==> src/rtl/serial_subtractor.sv <==
// serial_subtractor: bit-serial WIDTH-bit subtractor computing a - b LSB-first,
// one bit per clock, with a single borrow flop.
//
// Optional feature macro: SUB_OVF_EN adds the signed-overflow output `ovf`.
//
// Ports:
//   clk, rst_n          rising-edge clock, asynchronous active-low reset
//   in_valid, in_ready  operand handshake; a (minuend) and b (subtrahend) sampled on it
//   out_valid, out_ready result handshake
//   diff                (a - b) mod 2^WIDTH
//   borrow              final borrow, 1 iff unsigned a < b
//   busy                high while shifting or holding a result
//   ovf                 signed overflow (SUB_OVF_EN only)
module serial_subtractor #(
  parameter int unsigned WIDTH = 8
) (
  input  logic             clk,
  input  logic             rst_n,
  input  logic             in_valid,
  output logic             in_ready,
  input  logic [WIDTH-1:0] a,
  input  logic [WIDTH-1:0] b,
  output logic             out_valid,
  input  logic             out_ready,
  output logic [WIDTH-1:0] diff,
  output logic             borrow,
`ifdef SUB_OVF_EN
  output logic             ovf,
`endif
  output logic             busy
);

  localparam int unsigned CntW    = $clog2(WIDTH + 1);
  localparam logic [CntW-1:0] LastCnt = CntW'(WIDTH - 1);

  typedef enum logic [1:0] {StIdle, StShift, StDone} state_e;

  state_e            state_q, state_d;
  logic [WIDTH-1:0]  a_q, a_d, b_q, b_d, res_q, res_d;
  logic [WIDTH-1:0]  diff_q, diff_d;
  logic [CntW-1:0]   cnt_q, cnt_d;
  logic              br_q, br_d;
  logic              borrow_q, borrow_d;

  logic              bit_d;
  logic              br_next;
  logic [WIDTH-1:0]  res_shift;

`ifdef SUB_OVF_EN
  // Operand MSBs are shifted out of a_q/b_q, so keep a copy for the overflow term.
  logic a_msb_q, a_msb_d, b_msb_q, b_msb_d, ovf_q, ovf_d;
`endif

  // Full-subtractor cell on the current LSBs.
  assign bit_d     = a_q[0] ^ b_q[0] ^ br_q;
  assign br_next   = (~a_q[0] & b_q[0]) | (~(a_q[0] ^ b_q[0]) & br_q);
  assign res_shift = {bit_d, res_q[WIDTH-1:1]};

  always_comb begin
    state_d  = state_q;
    a_d      = a_q;
    b_d      = b_q;
    res_d    = res_q;
    br_d     = br_q;
    cnt_d    = cnt_q;
    diff_d   = diff_q;
    borrow_d = borrow_q;
`ifdef SUB_OVF_EN
    a_msb_d  = a_msb_q;
    b_msb_d  = b_msb_q;
    ovf_d    = ovf_q;
`endif
    unique case (state_q)
      StIdle: begin
        if (in_valid) begin
          a_d     = a;
          b_d     = b;
          br_d    = 1'b0;
          cnt_d   = '0;
          state_d = StShift;
`ifdef SUB_OVF_EN
          a_msb_d = a[WIDTH-1];
          b_msb_d = b[WIDTH-1];
`endif
        end
      end
      StShift: begin
        a_d   = {1'b0, a_q[WIDTH-1:1]};
        b_d   = {1'b0, b_q[WIDTH-1:1]};
        res_d = res_shift;
        br_d  = br_next;
        cnt_d = cnt_q + CntW'(1);
        if (cnt_q == LastCnt) begin
          state_d  = StDone;
          diff_d   = res_shift;
          borrow_d = br_next;
`ifdef SUB_OVF_EN
          ovf_d    = (a_msb_q ^ b_msb_q) & (a_msb_q ^ res_shift[WIDTH-1]);
`endif
        end
      end
      StDone: begin
        if (out_ready) state_d = StIdle;
      end
      default: state_d = StIdle;
    endcase
  end

  always_ff @(posedge clk or negedge rst_n) begin
    if (!rst_n) begin
      state_q  <= StIdle;
      a_q      <= '0;
      b_q      <= '0;
      res_q    <= '0;
      br_q     <= 1'b0;
      cnt_q    <= '0;
      diff_q   <= '0;
      borrow_q <= 1'b0;
`ifdef SUB_OVF_EN
      a_msb_q  <= 1'b0;
      b_msb_q  <= 1'b0;
      ovf_q    <= 1'b0;
`endif
    end else begin
      state_q  <= state_d;
      a_q      <= a_d;
      b_q      <= b_d;
      res_q    <= res_d;
      br_q     <= br_d;
      cnt_q    <= cnt_d;
      diff_q   <= diff_d;
      borrow_q <= borrow_d;
`ifdef SUB_OVF_EN
      a_msb_q  <= a_msb_d;
      b_msb_q  <= b_msb_d;
      ovf_q    <= ovf_d;
`endif
    end
  end

  assign in_ready  = (state_q == StIdle);
  assign out_valid = (state_q == StDone);
  assign busy      = (state_q != StIdle);
  assign diff      = diff_q;
  assign borrow    = borrow_q;
`ifdef SUB_OVF_EN
  assign ovf       = ovf_q;
`endif

endmodule

==> config.mk <==
export PLATFORM = asap7
export DESIGN_NAME = serial_subtractor
export DESIGN_NICKNAME = d
export VERILOG_FILES = /design/src/rtl/serial_subtractor.sv
export SDC_FILE = /design/constraint.sdc
export NUM_CORES = 1
export LEC_CHECK = 0
export BUFFER_PORTS_ARGS = -buffer_cell BUFx2_ASAP7_75t_R
export CORE_ASPECT_RATIO = 1.5
export CORE_MARGIN = 0.75
export CORE_UTILIZATION = 24
export CORNER = BC
export CTS_CLUSTER_DIAMETER = 15
export DETAILED_ROUTE_END_ITERATION = 16
export GPL_TIMING_DRIVEN = 0
export PLACE_DENSITY = 0.39
export SYNTH_ARGS = -nofsm -noshare
export SYNTH_HDL_FRONTEND = slang
export SYNTH_SLANG_ARGS = --single-unit
==> constraint.sdc <==
# times in ps, capacitances in fF
create_clock -name clk -period 220 [get_ports clk]
set_clock_uncertainty 5 [all_clocks]
set_input_delay 22 -clock clk [delete_from_list [all_inputs] [get_ports clk]]
set_output_delay 22 -clock clk [all_outputs]
set_load 2 [all_outputs]
==> summary.txt, run 1 <==
STA
  – F_max: 5010 MHz
  – Worst slew margin: 58.1%
  – Final min period: 200 ps
  – Pins over their slew limit: 0
  – Slew @ Worst Pin: 134 ps
  – Final Cycle Share: 90.8%
  – Min Hold Slack: -1.97 ps
  – Fin Setup TNS: 0 ps
  – RSZ-0062 raised after global routing: no
  – Final setup violation count: 0
  – Final Hold Vio Count: 3

Pwr
  – Sw Ratio: 38.1%
  – P_sw: 0.605 mW
  – Reg power frac: 35.7%
  – P_int: 0.983 mW
  – Power per cell area: 42,000 mW/mm^2
  – Max VDD drop: 5.58 mV
  – Leak: 17.2 nW
  – Power share of the clock group: 12.8%
  – Pwr Total: 1.59 mW
  – Comb power frac: 51.4%

Setup path
  – Reg2reg path depth: 5
  – Reg-to-reg critical path startpoint: state_q[0]$_DFFE_PN0P_
  – Crit path max fanout: 10
  – Crit end category: output port
  – Critical R2R Capture: a_q[0]$_DFFE_PN0P_
  – WP data arrival: 173 ps
  – Worst setup SP type: register
  – WS Path Type: reg -> out
  – FF-to-FF setup slack: 48 ps
  – CP required: 193 ps

Synth
  – Mapped Area: 28.9 sq um
  – Ys async rst share: 100%
  – Post-Synthesis Cells: 191
  – Warnings from Yosys: 1
  – Register area share after synthesis: 51.2%
  – Unique masters post-synth: 25
  – Main synth FF type: DFFASRHQNx1
  – Synthesized flop and latch total: 39
  – Syn_area_per_cell: 0.151 sq um

Clocking
  – Max Buffers Root-to-Sink: 2
  – Clk root buf: BUFx4
  – CTS tree: done
  – Inserted Clock Buffers: 5
  – Worst skew pair latency: 42 ps
  – CTS HTree Levels: 2
  – Post-CTS Setup Inserts: 0
  – Clock slew at reported path FFs: 19 ps
  – Clock net sink count: 39

Cells and area
  – Area Growth Syn to Fin: 31.0%
  – Final Non-Filler Cells: 382
  – Share of cells above drive strength 1: 37.0%
  – Post-route core utilization: 32.1%
  – Ant diodes: 0
  – Layout net count: 304

Job
  – Max-cap viol count: 0

Die
  – Die area: 156 sq um
  – Die Ht: 14.9 um
  – Die Wd: 10.5 um
  – Core ar.: 118 sq um
  – IO Count: 32
  – Initial Util: 24.5%
  – Row count: 49

GRT
  – Largest net degree at the start of global routing: 40
  – Grt ovf: 0
  – Vias in the first global route: 2,061
  – Tot GR Track Use: 5.15%
  – First-pass GRT wire length: 1.01 mm

Placed design
  – # port buffers: 31
  – GPL Wtd Cong: 0.516
  – Hpwl dp: 428 um
  – Dpl cells: 358

Routing
  – First-pass DRT Iterations: 3
  – Antenna-violating nets left: 0
  – Vias: 2,024
  – 1st-iter DRT viols: 38
  – Vias per inst: 5.30
  – DR WL/cell: 1.59 um
  – DR DRC count: 0
  – Routed WL: 609 um

Outcome
  – Status: complete, but fails checks
  – Failing checks: hold timing

Min path
  – Class of the worst hold path: in -> async
[final cells by class]
class                           instances  area, sq um
Buffer                                 13         1.41
Clock buffer                            7        0.919
Clock inverter                          1       0.0729
Fill cell                             597         80.1
Inverter                               32         1.46
Multi-Input combinational cell        106         11.2
Sequential cell                        39         14.8
Tap cell                               98         2.86
Tie cell                               39         1.71
Timing Repair Buffer                   47         3.43
[synth_stat cells (3+ instances only)]
cell type / number / share of area [%]
BUFx3: 6 / 1.8
DFFASRHQNx1: 39 / 51
NOR2x1: 3 / 0.91
OA21x2: 13 / 4.6
OAI21x1: 3 / 1.2
AO21x1: 5 / 1.5
AOI21x1: 21 / 8.5
AND3x1: 9 / 2.7
AND2x2: 3 / 0.91
BUFx6f: 4 / 2.0
INVx1: 30 / 4.5
OR3x1: 15 / 4.5
OA211x2: 15 / 6.1
NAND2x1: 12 / 3.6
[power groups by stage]
| stage | Combinational, mW | Sequential [mW] | Clock (mW) |
|---|---|---|---|
| final | 0.816 | 0.567 | 0.204 |
| after global routing | 0.859 | 0.578 | 0.218 |
| after CTS | 0.825 | 0.569 | 0.210 |
| after floorplan | 0.693 | 0.566 | 0 |
| after detailed placement | 0.817 | 0.578 | 0 |
| after global placement | 0.813 | 0.577 | 0 |
[flip-flops by register name, summed over array words and instances (netlist names)]
name     flops
a_q          8
b_q          8
borrow       1
br_q         1
cnt_q        4
diff         8
res_q        7
state_q      2
[layer usage]
layer | vias to the layer above | GRT usage (%) | share of wire, % | routed length (um)
M7 | - | 0 | 0 | 0
M6 | 0 | 0 | 0 | 0
M5 | 0 | 1.49 | 2.8 | 17
M4 | 27 | 1.45 | 4.3 | 26
M3 | 68 | 11.6 | 56 | 339
M2 | 1155 | 10.3 | 37 | 225
M1 | 774 | - | - | -
[placed cells by master, fill, tap and decap left out]
cell	instances
BUFx2	48
DFFASRHQNx1	39
TIEHIx1	39
INVx1	30
AOI21x1	21
OR3x1	15
OA211x2	15
OA21x2	13
NAND2x1	12
AND3x1	9
BUFx3	6
AO21x1	5
BUFx4	5
BUFx6f	4
AND2x2	3
OAI21x1	3
NOR2x1	3
BUFx4f	2
NOR2x2	2
INVx4	1
INVx2	1
AND5x2	1
AO21x2	1
AO221x1	1
OAI22x1	1
FAx1	1
BUFx12	1
BUFx8	1
INVx3	1
[cells by family after synthesis]
| kind of cell | share of synthesized area, % |
|---|---|
| compound gates | 23.2 |
| buf+inv | 9.95 |
| fa+ha+maj | 0.707 |
| flops | 51.2 |
| other cells | 0.152 |
| simple gates | 14.7 |
[how the worst max path moves through the flow]
| stage | startpoint | to | slack, ps | cells past startpoint |
|---|---|---|---|---|
| floorplan | state_q[0]$_DFFE_PN0P_ | b_q[6]$_DFFE_PN0P_ | 63 | 5 |
| global placement | state_q[0]$_DFFE_PN0P_ | a_q[0]$_DFFE_PN0P_ | 51 | 5 |
| detailed placement | state_q[0]$_DFFE_PN0P_ | a_q[0]$_DFFE_PN0P_ | 52 | 5 |
| CTS | state_q[0]$_DFFE_PN0P_ | in_ready | 19 | 5 |
| global route | state_q[0]$_DFFE_PN0P_ | in_ready | 14 | 5 |
| finish | state_q[0]$_DFFE_PN0P_ | in_ready | 20 | 5 |
[metrics by stage]
step	setup slack, ps	area, sq um
after floorplan	62.8	30.5
after global placement	50.9	35.6
after detailed placement	51.6	35.6
after CTS	19.2	37.8
after global routing	13.6	37.8
final	20.3	37.8
[timing repair]
action | 4_1_cts | 5_1_grt
hold endpoints to repair | 15 | 0
resized for setup | 0 | 0
hold buffers | 16 | 0
[critical path, stage by stage (launching register included)]
cell and delay (ps):
DFFASRHQNx1 47, BUFx3 24, BUFx4f 21, NAND2x1 14, INVx1 6, BUFx2 15
No activity file was read; power rests on OpenSTA's default activity.
==> inputs of run 2 (changes only) <==
Settings changed: CORE_UTILIZATION 24 to 55, PLACE_DENSITY 0.39 to unset, PLACE_DENSITY_LB_ADDON set to 0.25.
==> run 2 against run 1 <==
Effect of this change: the flow now finishes without violations; maximum frequency is 1.6% higher; die area is 51% lower; global-route usage is 3.2 points higher; sequential share of layout area is 1.7 points higher; hold slack better by 2.9 ps; via count is 0.89% lower; worst setup slack better by 3.1 ps; clock power is 34% lower; first-iteration DRC count is 39% higher; combinational power is 0.9% lower; critical path type unchanged; critical endpoint unchanged; highest routed layer unchanged.
==> summary.txt, run 2 (synthesized netlist as in run 1, its figures left out) <==
Clocking
  – CTS resizes: 0 (unchanged)
  – Clock slew at reported path FFs: 28 ps (+10 ps)
  – Hold bufs inserted after CTS: 3 (-13)
  – Post-CTS Setup Inserts: 0 (unchanged)
  – Max Buffers Root-to-Sink: 2 (unchanged)
  – Clk root buf: BUFx2
  – Worst skew pair latency: 40 ps (-2 ps)
  – Inserted Clock Buffers: 5 (unchanged)
  – Clock net sink count: 39 (unchanged)
  – CTS tree: done
  – CTS HTree Levels: 2 (unchanged)

Routing
  – M3 WL: 271 um (-20%)
  – Routed WL: 491 um (-19%)
  – DR DRC count: 0 (unchanged)
  – Antenna-violating nets left: 0 (unchanged)
  – Vias per inst: 5.80 (+9.4%)
  – 1st-iter DRT viols: 53 (+39%)
  – DR WL/cell: 1.42 um (-11%)
  – M4 wire length: 40 um (+54%)
  – WL M2: 165 um (-27%)
  – First-pass DRT Iterations: 3 (unchanged)
  – Vias: 2,006 (-0.89%)

GRT
  – Largest net degree at the start of global routing: 40 (unchanged)
  – First-pass GRT wire length: 840 um (-17%)
  – Vias in the first global route: 1,880 (-8.8%)
  – Grt ovf: 0 (unchanged)
  – Tot GR Track Use: 8.32% (+3.2 points)

Placed design
  – Hpwl dp: 360 um (-16%)
  – Pre-CTS setup slack: 56.7 ps (+5.08 ps)
  – # port buffers: 31 (unchanged)
  – GPL Wtd Cong: 0.483 (-6.3%)
  – DP Area: 34.7 sq um (-2.8%)

Die
  – Die Wd: 7.42 um (-29%)
  – Die Ht: 10.4 um (-31%)
  – Row count: 32 (-35%)
  – Die area: 76.9 sq um (-51%)
  – IO Count: 32 (unchanged)
  – Initial Util: 56.8% (+32 points)
  – Core ar.: 50.9 sq um (-57%)

Setup path
  – CP max-delay cell: DFFASRHQNx1
  – WP data arrival: 170 ps (-3 ps)
  – Worst Setup SP: state_q[0]$_DFFE_PN0P_
  – Critical R2R Capture: b_q[5]$_DFFE_PN0P_
  – Crit path max fanout: 10 (unchanged)
  – CP required: 193 ps (about the same)
  – Worst setup SP type: register
  – Reg-to-reg critical path startpoint: state_q[1]$_DFFE_PN0P_
  – Crit end category: output port
  – Reg2reg path depth: 5 (unchanged)
  – FF-to-FF setup slack: 50 ps (+2 ps)
  – WS Path Type: reg -> out
  – Crit-path max cell delay: 50 ps (+2 ps)
  – Worst path cell trace: BUFx3 > BUFx4f > NAND2x1 > INVx1 > BUFx2

Cells and area
  – Layout net count: 302 (-0.66%)
  – Share of cells above drive strength 1: 36.5% (-0.45 points)
  – Final Cell Area: 36.3 sq um (-4.0%)
  – Most common cell after layout, fill and taps aside: BUFx2
  – Area Growth Syn to Fin: 25.7%
  – Ant diodes: 0 (unchanged)
  – Fillers: 251 (-58%)
  – Most frequent cells in the layout: BUFx2, DFFASRHQNx1, TIEHIx1, INVx1, AOI21x1

STA
  – RSZ-0062 raised after global routing: no
  – Final Hold Vio Count: 0 (-3)
  – F_max: 5090 MHz (+1.6%)
  – Fin Setup TNS: 0 ps (unchanged)
  – Final worst slack: 23.4 ps (+3.05 ps)
  – Final setup violation count: 0 (unchanged)
  – Pins over their slew limit: 0 (unchanged)
  – Final min period: 197 ps (-3.05 ps)
  – Worst slew margin: 58.1% (+0.060 points)
  – Final Cycle Share: 89.4% (-1.4 points)
  – Slew @ Worst Pin: 134 ps (-0.192 ps)

Min path
  – Hold Path Depth: 4
  – Hold Crit Start: b[0]
  – Hold EP: b_q[0]$_DFFE_PN0P_
  – Class of the worst hold path: in -> reg

Pwr
  – Power per cell area: 41,700 mW/mm^2 (-0.57%)
  – Max VDD drop: 17.3 mV (+210%)
  – Leak: 16.7 nW (-3.0%)

Outcome
  – Status: finished, final reports clean

Job
  – Max-cap viol count: 0 (unchanged)
run 2: cell types whose count changed in the layout (fill, tap and decap cells not counted), sizes merged:
| cell | previous run | this run |
|---|---|---|
| BUF | 67 | 63 |
| INV | 33 | 35 |
run 2: worst max-delay path by stage:
| stage | end | slack (ps) | cells after the start |
|---|---|---|---|
| 2_1_floorplan | b_q[6]$_DFFE_PN0P_ | 63 | 5 |
| 3_3_place_gp | a_q[2]$_DFFE_PN0P_ | 57 | 5 |
| 3_5_place_dp | a_q[2]$_DFFE_PN0P_ | 57 | 5 |
| 4_1_cts | in_ready | 23 | 5 |
| 5_1_grt | in_ready | 17 | 5 |
| 6_report | in_ready | 23 | 5 |
run 2: worst max-delay path: cells and delay by family, from the launching register on:
kind,cells,cell delay (ps)
DFF,1,50
and+or+nand+nor,1,13
buffers and inverters,4,66
run 2: per-layer routing:
metal,part of all wire (%),track usage (%)
M2,34,17.5
M3,55,18.5
M4,8.1,2.28
M5,2.6,2.04
M6,0,0
M7,0,0
run 2: layout make-up:
type	count	area (sq um)	share of cell area (%)
Tie cell	39	1.71	4.70
Inverter	32	1.46	4.02
Timing Repair Buffer	45	3.28	9.04
Tap cell	64	1.87	5.14
Buffer	13	1.41	3.90
Clock inverter	3	0.233	0.643
Sequential cell	39	14.8	40.8
Clock buffer	5	0.365	1.00
Multi-Input combinational cell	106	11.2	30.8
run 2: stage by stage:
step | hold WS [ps] | std cells | util (%) | total power, mW
after floorplan | 0.0965 | 229 | - | 1.26
after global placement | 33.2 | 324 | 68.1 | 1.37
after detailed placement | 33.9 | 324 | 68.1 | 1.38
after CTS | 0.367 | 335 | 69.8 | 1.51
after global routing | 0.130 | 346 | 71.3 | 1.57
final | 0.917 | 346 | 71.3 | 1.51
run 2: power breakdown:
group	switching, mW	internal, mW
Combinational	0.401	0.408
Clock	0.0961	0.0392
Sequential	0.104	0.465
Total	0.602	0.913
==> inputs of run 3 (changes only) <==
Settings changed: CORE_ASPECT_RATIO 1.5 to 0.5.
==> run 3 against run 2 <==
Effect of this change: routed wire length shrank 2.9%; power grew 1.9%; critical path depth is the same; highest routed layer unchanged; cell area shrank 3.8%; hold slack gained 1.0 ps; worst setup slack lost 2.1 ps; via count shrank 1.1%; die area grew 1.1%; largest cell class unchanged; first-iteration DRC count grew 7.5%; critical path type unchanged; maximum frequency shrank 1.0%; non-clock buffer count shrank 11; final cell count shrank 11%; largest power group unchanged; critical endpoint unchanged.
==> summary.txt, run 3 (synthesized netlist as in run 1, its figures left out) <==
STA
  – Worst slew margin: 58.7% (+0.58 points)
  – RSZ-0062 raised after global routing: no
  – Slew @ Worst Pin: 132 ps (-1.86 ps)
  – Final setup violation count: 0 (unchanged)
  – Pins over their slew limit: 0 (unchanged)
  – Final Hold Vio Count: 0 (unchanged)
  – Fin Setup TNS: 0 ps (unchanged)
  – Final min period: 199 ps (+2.07 ps)
  – Final Cycle Share: 90.3% (+0.94 points)
  – F_max: 5030 MHz (-1.0%)

Clocking
  – CTS HTree Levels: 2 (unchanged)
  – Clk root buf: BUFx2
  – CTS tree: done
  – Max Buffers Root-to-Sink: 2 (unchanged)
  – Clock slew at reported path FFs: 27 ps (-2 ps)
  – Clock net sink count: 39 (unchanged)
  – Inserted Clock Buffers: 5 (unchanged)
  – Worst skew pair latency: 38 ps (-2 ps)
  – Post-CTS Setup Inserts: 0 (unchanged)

Pwr
  – Leak: 16.4 nW (-1.3%)
  – Pwr Total: 1.54 mW (+1.9%)
  – Max VDD drop: 15.7 mV (-9.1%)
  – Power per cell area: 44,200 mW/mm^2 (+5.9%)

Setup path
  – Reg-to-reg critical path startpoint: state_q[0]$_DFFE_PN0P_
  – WP data arrival: 172 ps (+2 ps)
  – Crit-path max cell delay: 51 ps (about the same)
  – Critical R2R Capture: b_q[6]$_DFFE_PN0P_
  – CP required: 193 ps (about the same)
  – CP max-delay cell: DFFASRHQNx1
  – FF-to-FF setup slack: 46 ps (-4 ps)
  – Worst path cell trace: BUFx3 > BUFx4f > NAND2x1 > INVx1 > BUFx2
  – Crit-path leading delay family: buffers and inverters
  – Worst Path Buf+Inv: 4 (unchanged)
  – WS Path Type: reg -> out
  – Worst setup SP type: register
  – Worst Setup SP: state_q[0]$_DFFE_PN0P_
  – Crit path max fanout: 10 (unchanged)
  – Reg2reg path depth: 5 (unchanged)
  – Crit end category: output port

Die
  – Die Wd: 11.7 um (+58%)
  – IO Count: 32 (unchanged)
  – Initial Util: 58.2% (+1.4 points)
  – Row count: 18 (-44%)
  – Die Ht: 6.62 um (-36%)
  – Core ar.: 49.6 sq um (-2.5%)
  – Die area: 77.8 sq um (+1.1%)

Placed design
  – Dpl cells: 296 (-8.6%)
  – Hpwl dp: 344 um (-4.4%)
  – GPL Wtd Cong: 0.559 (+16%)
  – # port buffers: 31 (unchanged)

Min path
  – Class of the worst hold path: in -> reg
  – Hold Path Depth: 4 (unchanged)
  – Hold Crit Start: a[3]
  – Hold EP: a_q[3]$_DFFE_PN0P_

Routing
  – Routed WL: 477 um (-2.9%)
  – DR WL/cell: 1.55 um (+9.5%)
  – First-pass DRT Iterations: 2 (-1)
  – Antenna-violating nets left: 0 (unchanged)
  – Vias: 1,984 (-1.1%)
  – DR DRC count: 0 (unchanged)
  – 1st-iter DRT viols: 57 (+7.5%)
  – Vias per inst: 6.46 (+11%)

Cells and area
  – Fillers: 264 (+5.2%)
  – Ant diodes: 0 (unchanged)
  – Final Non-Filler Cells: 307 (-11%)
  – Most common cell after layout, fill and taps aside: BUFx2
  – Area Growth Syn to Fin: 20.9%
  – Share of cells above drive strength 1: 33.9% (-2.6 points)
  – Post-route core utilization: 70.4% (-0.96 points)
  – Most frequent cells in the layout: BUFx2, DFFASRHQNx1, TIEHIx1, INVx1, AOI21x1
  – Layout net count: 291 (-3.6%)

GRT
  – Tot GR Track Use: 8.36% (+0.043 points)
  – Vias in the first global route: 1,883 (+0.16%)
  – First-pass GRT wire length: 818 um (-2.6%)
  – Grt ovf: 0 (unchanged)
  – Largest net degree at the start of global routing: 40 (unchanged)

Outcome
  – Status: finished, final reports clean

Job
  – Max-cap viol count: 0 (unchanged)
run 3: worst max path at each step:
stage                          to  slack (ps)  depth (start not counted)
2_1_floorplan  b_q[6]$_DFFE_PN0P_          63                          5
3_3_place_gp   b_q[6]$_DFFE_PN0P_          53                          5
3_5_place_dp   b_q[6]$_DFFE_PN0P_          55                          5
4_1_cts                  in_ready          22                          5
5_1_grt                  in_ready          14                          5
6_report                 in_ready          21                          5
run 3: power breakdown:
group	total, mW	internal [mW]	switching (mW)
logic	0.802	0.405	0.397
registers	0.569	0.465	0.104
clock network	0.173	0.0844	0.0887
run 3: repair_timing:
item	CTS	global route
gates resized for setup	0	0
endpoints found under the hold margin	7	1
hold buffers	2	1
run 3: stage by stage:
stage / worst slack (ps) / area, sq um / hold slack (ps)
6_report: 21.3 / 34.9 / 1.93
3_3_place_gp: 52.9 / 33.8 / 33.2
3_5_place_dp: 54.5 / 33.8 / 34.2
4_1_cts: 22.1 / 34.8 / 0.760
2_1_floorplan: 62.8 / 30.5 / 0.0965
5_1_grt: 13.8 / 34.9 / 0.141
run 3: layer usage:
layer,vias to the layer above,GRT usage (%),routed length [um]
M7,-,0,0
M6,0,0,0
M5,0,1.61,11
M4,17,3.79,48
M3,119,16.2,229
M2,1100,19.5,187
M1,748,-,-
run 3: cell type report:
class	instances	area, sq um	area share [%]
Sequential cell	39	14.8	42.4
Clock inverter	1	0.0729	0.209
Inverter	32	1.46	4.18
Multi-Input combinational cell	106	11.2	32.0
Tap cell	36	1.05	3.01
Buffer	13	1.41	4.05
Tie cell	39	1.71	4.89
Clock buffer	7	0.773	2.21
Timing Repair Buffer	34	2.48	7.10
run 3: tightest hold or removal path: stages:
cell and delay (ps):
BUFx2 11, OAI21x1 4, OA211x2 16, AOI21x1 5
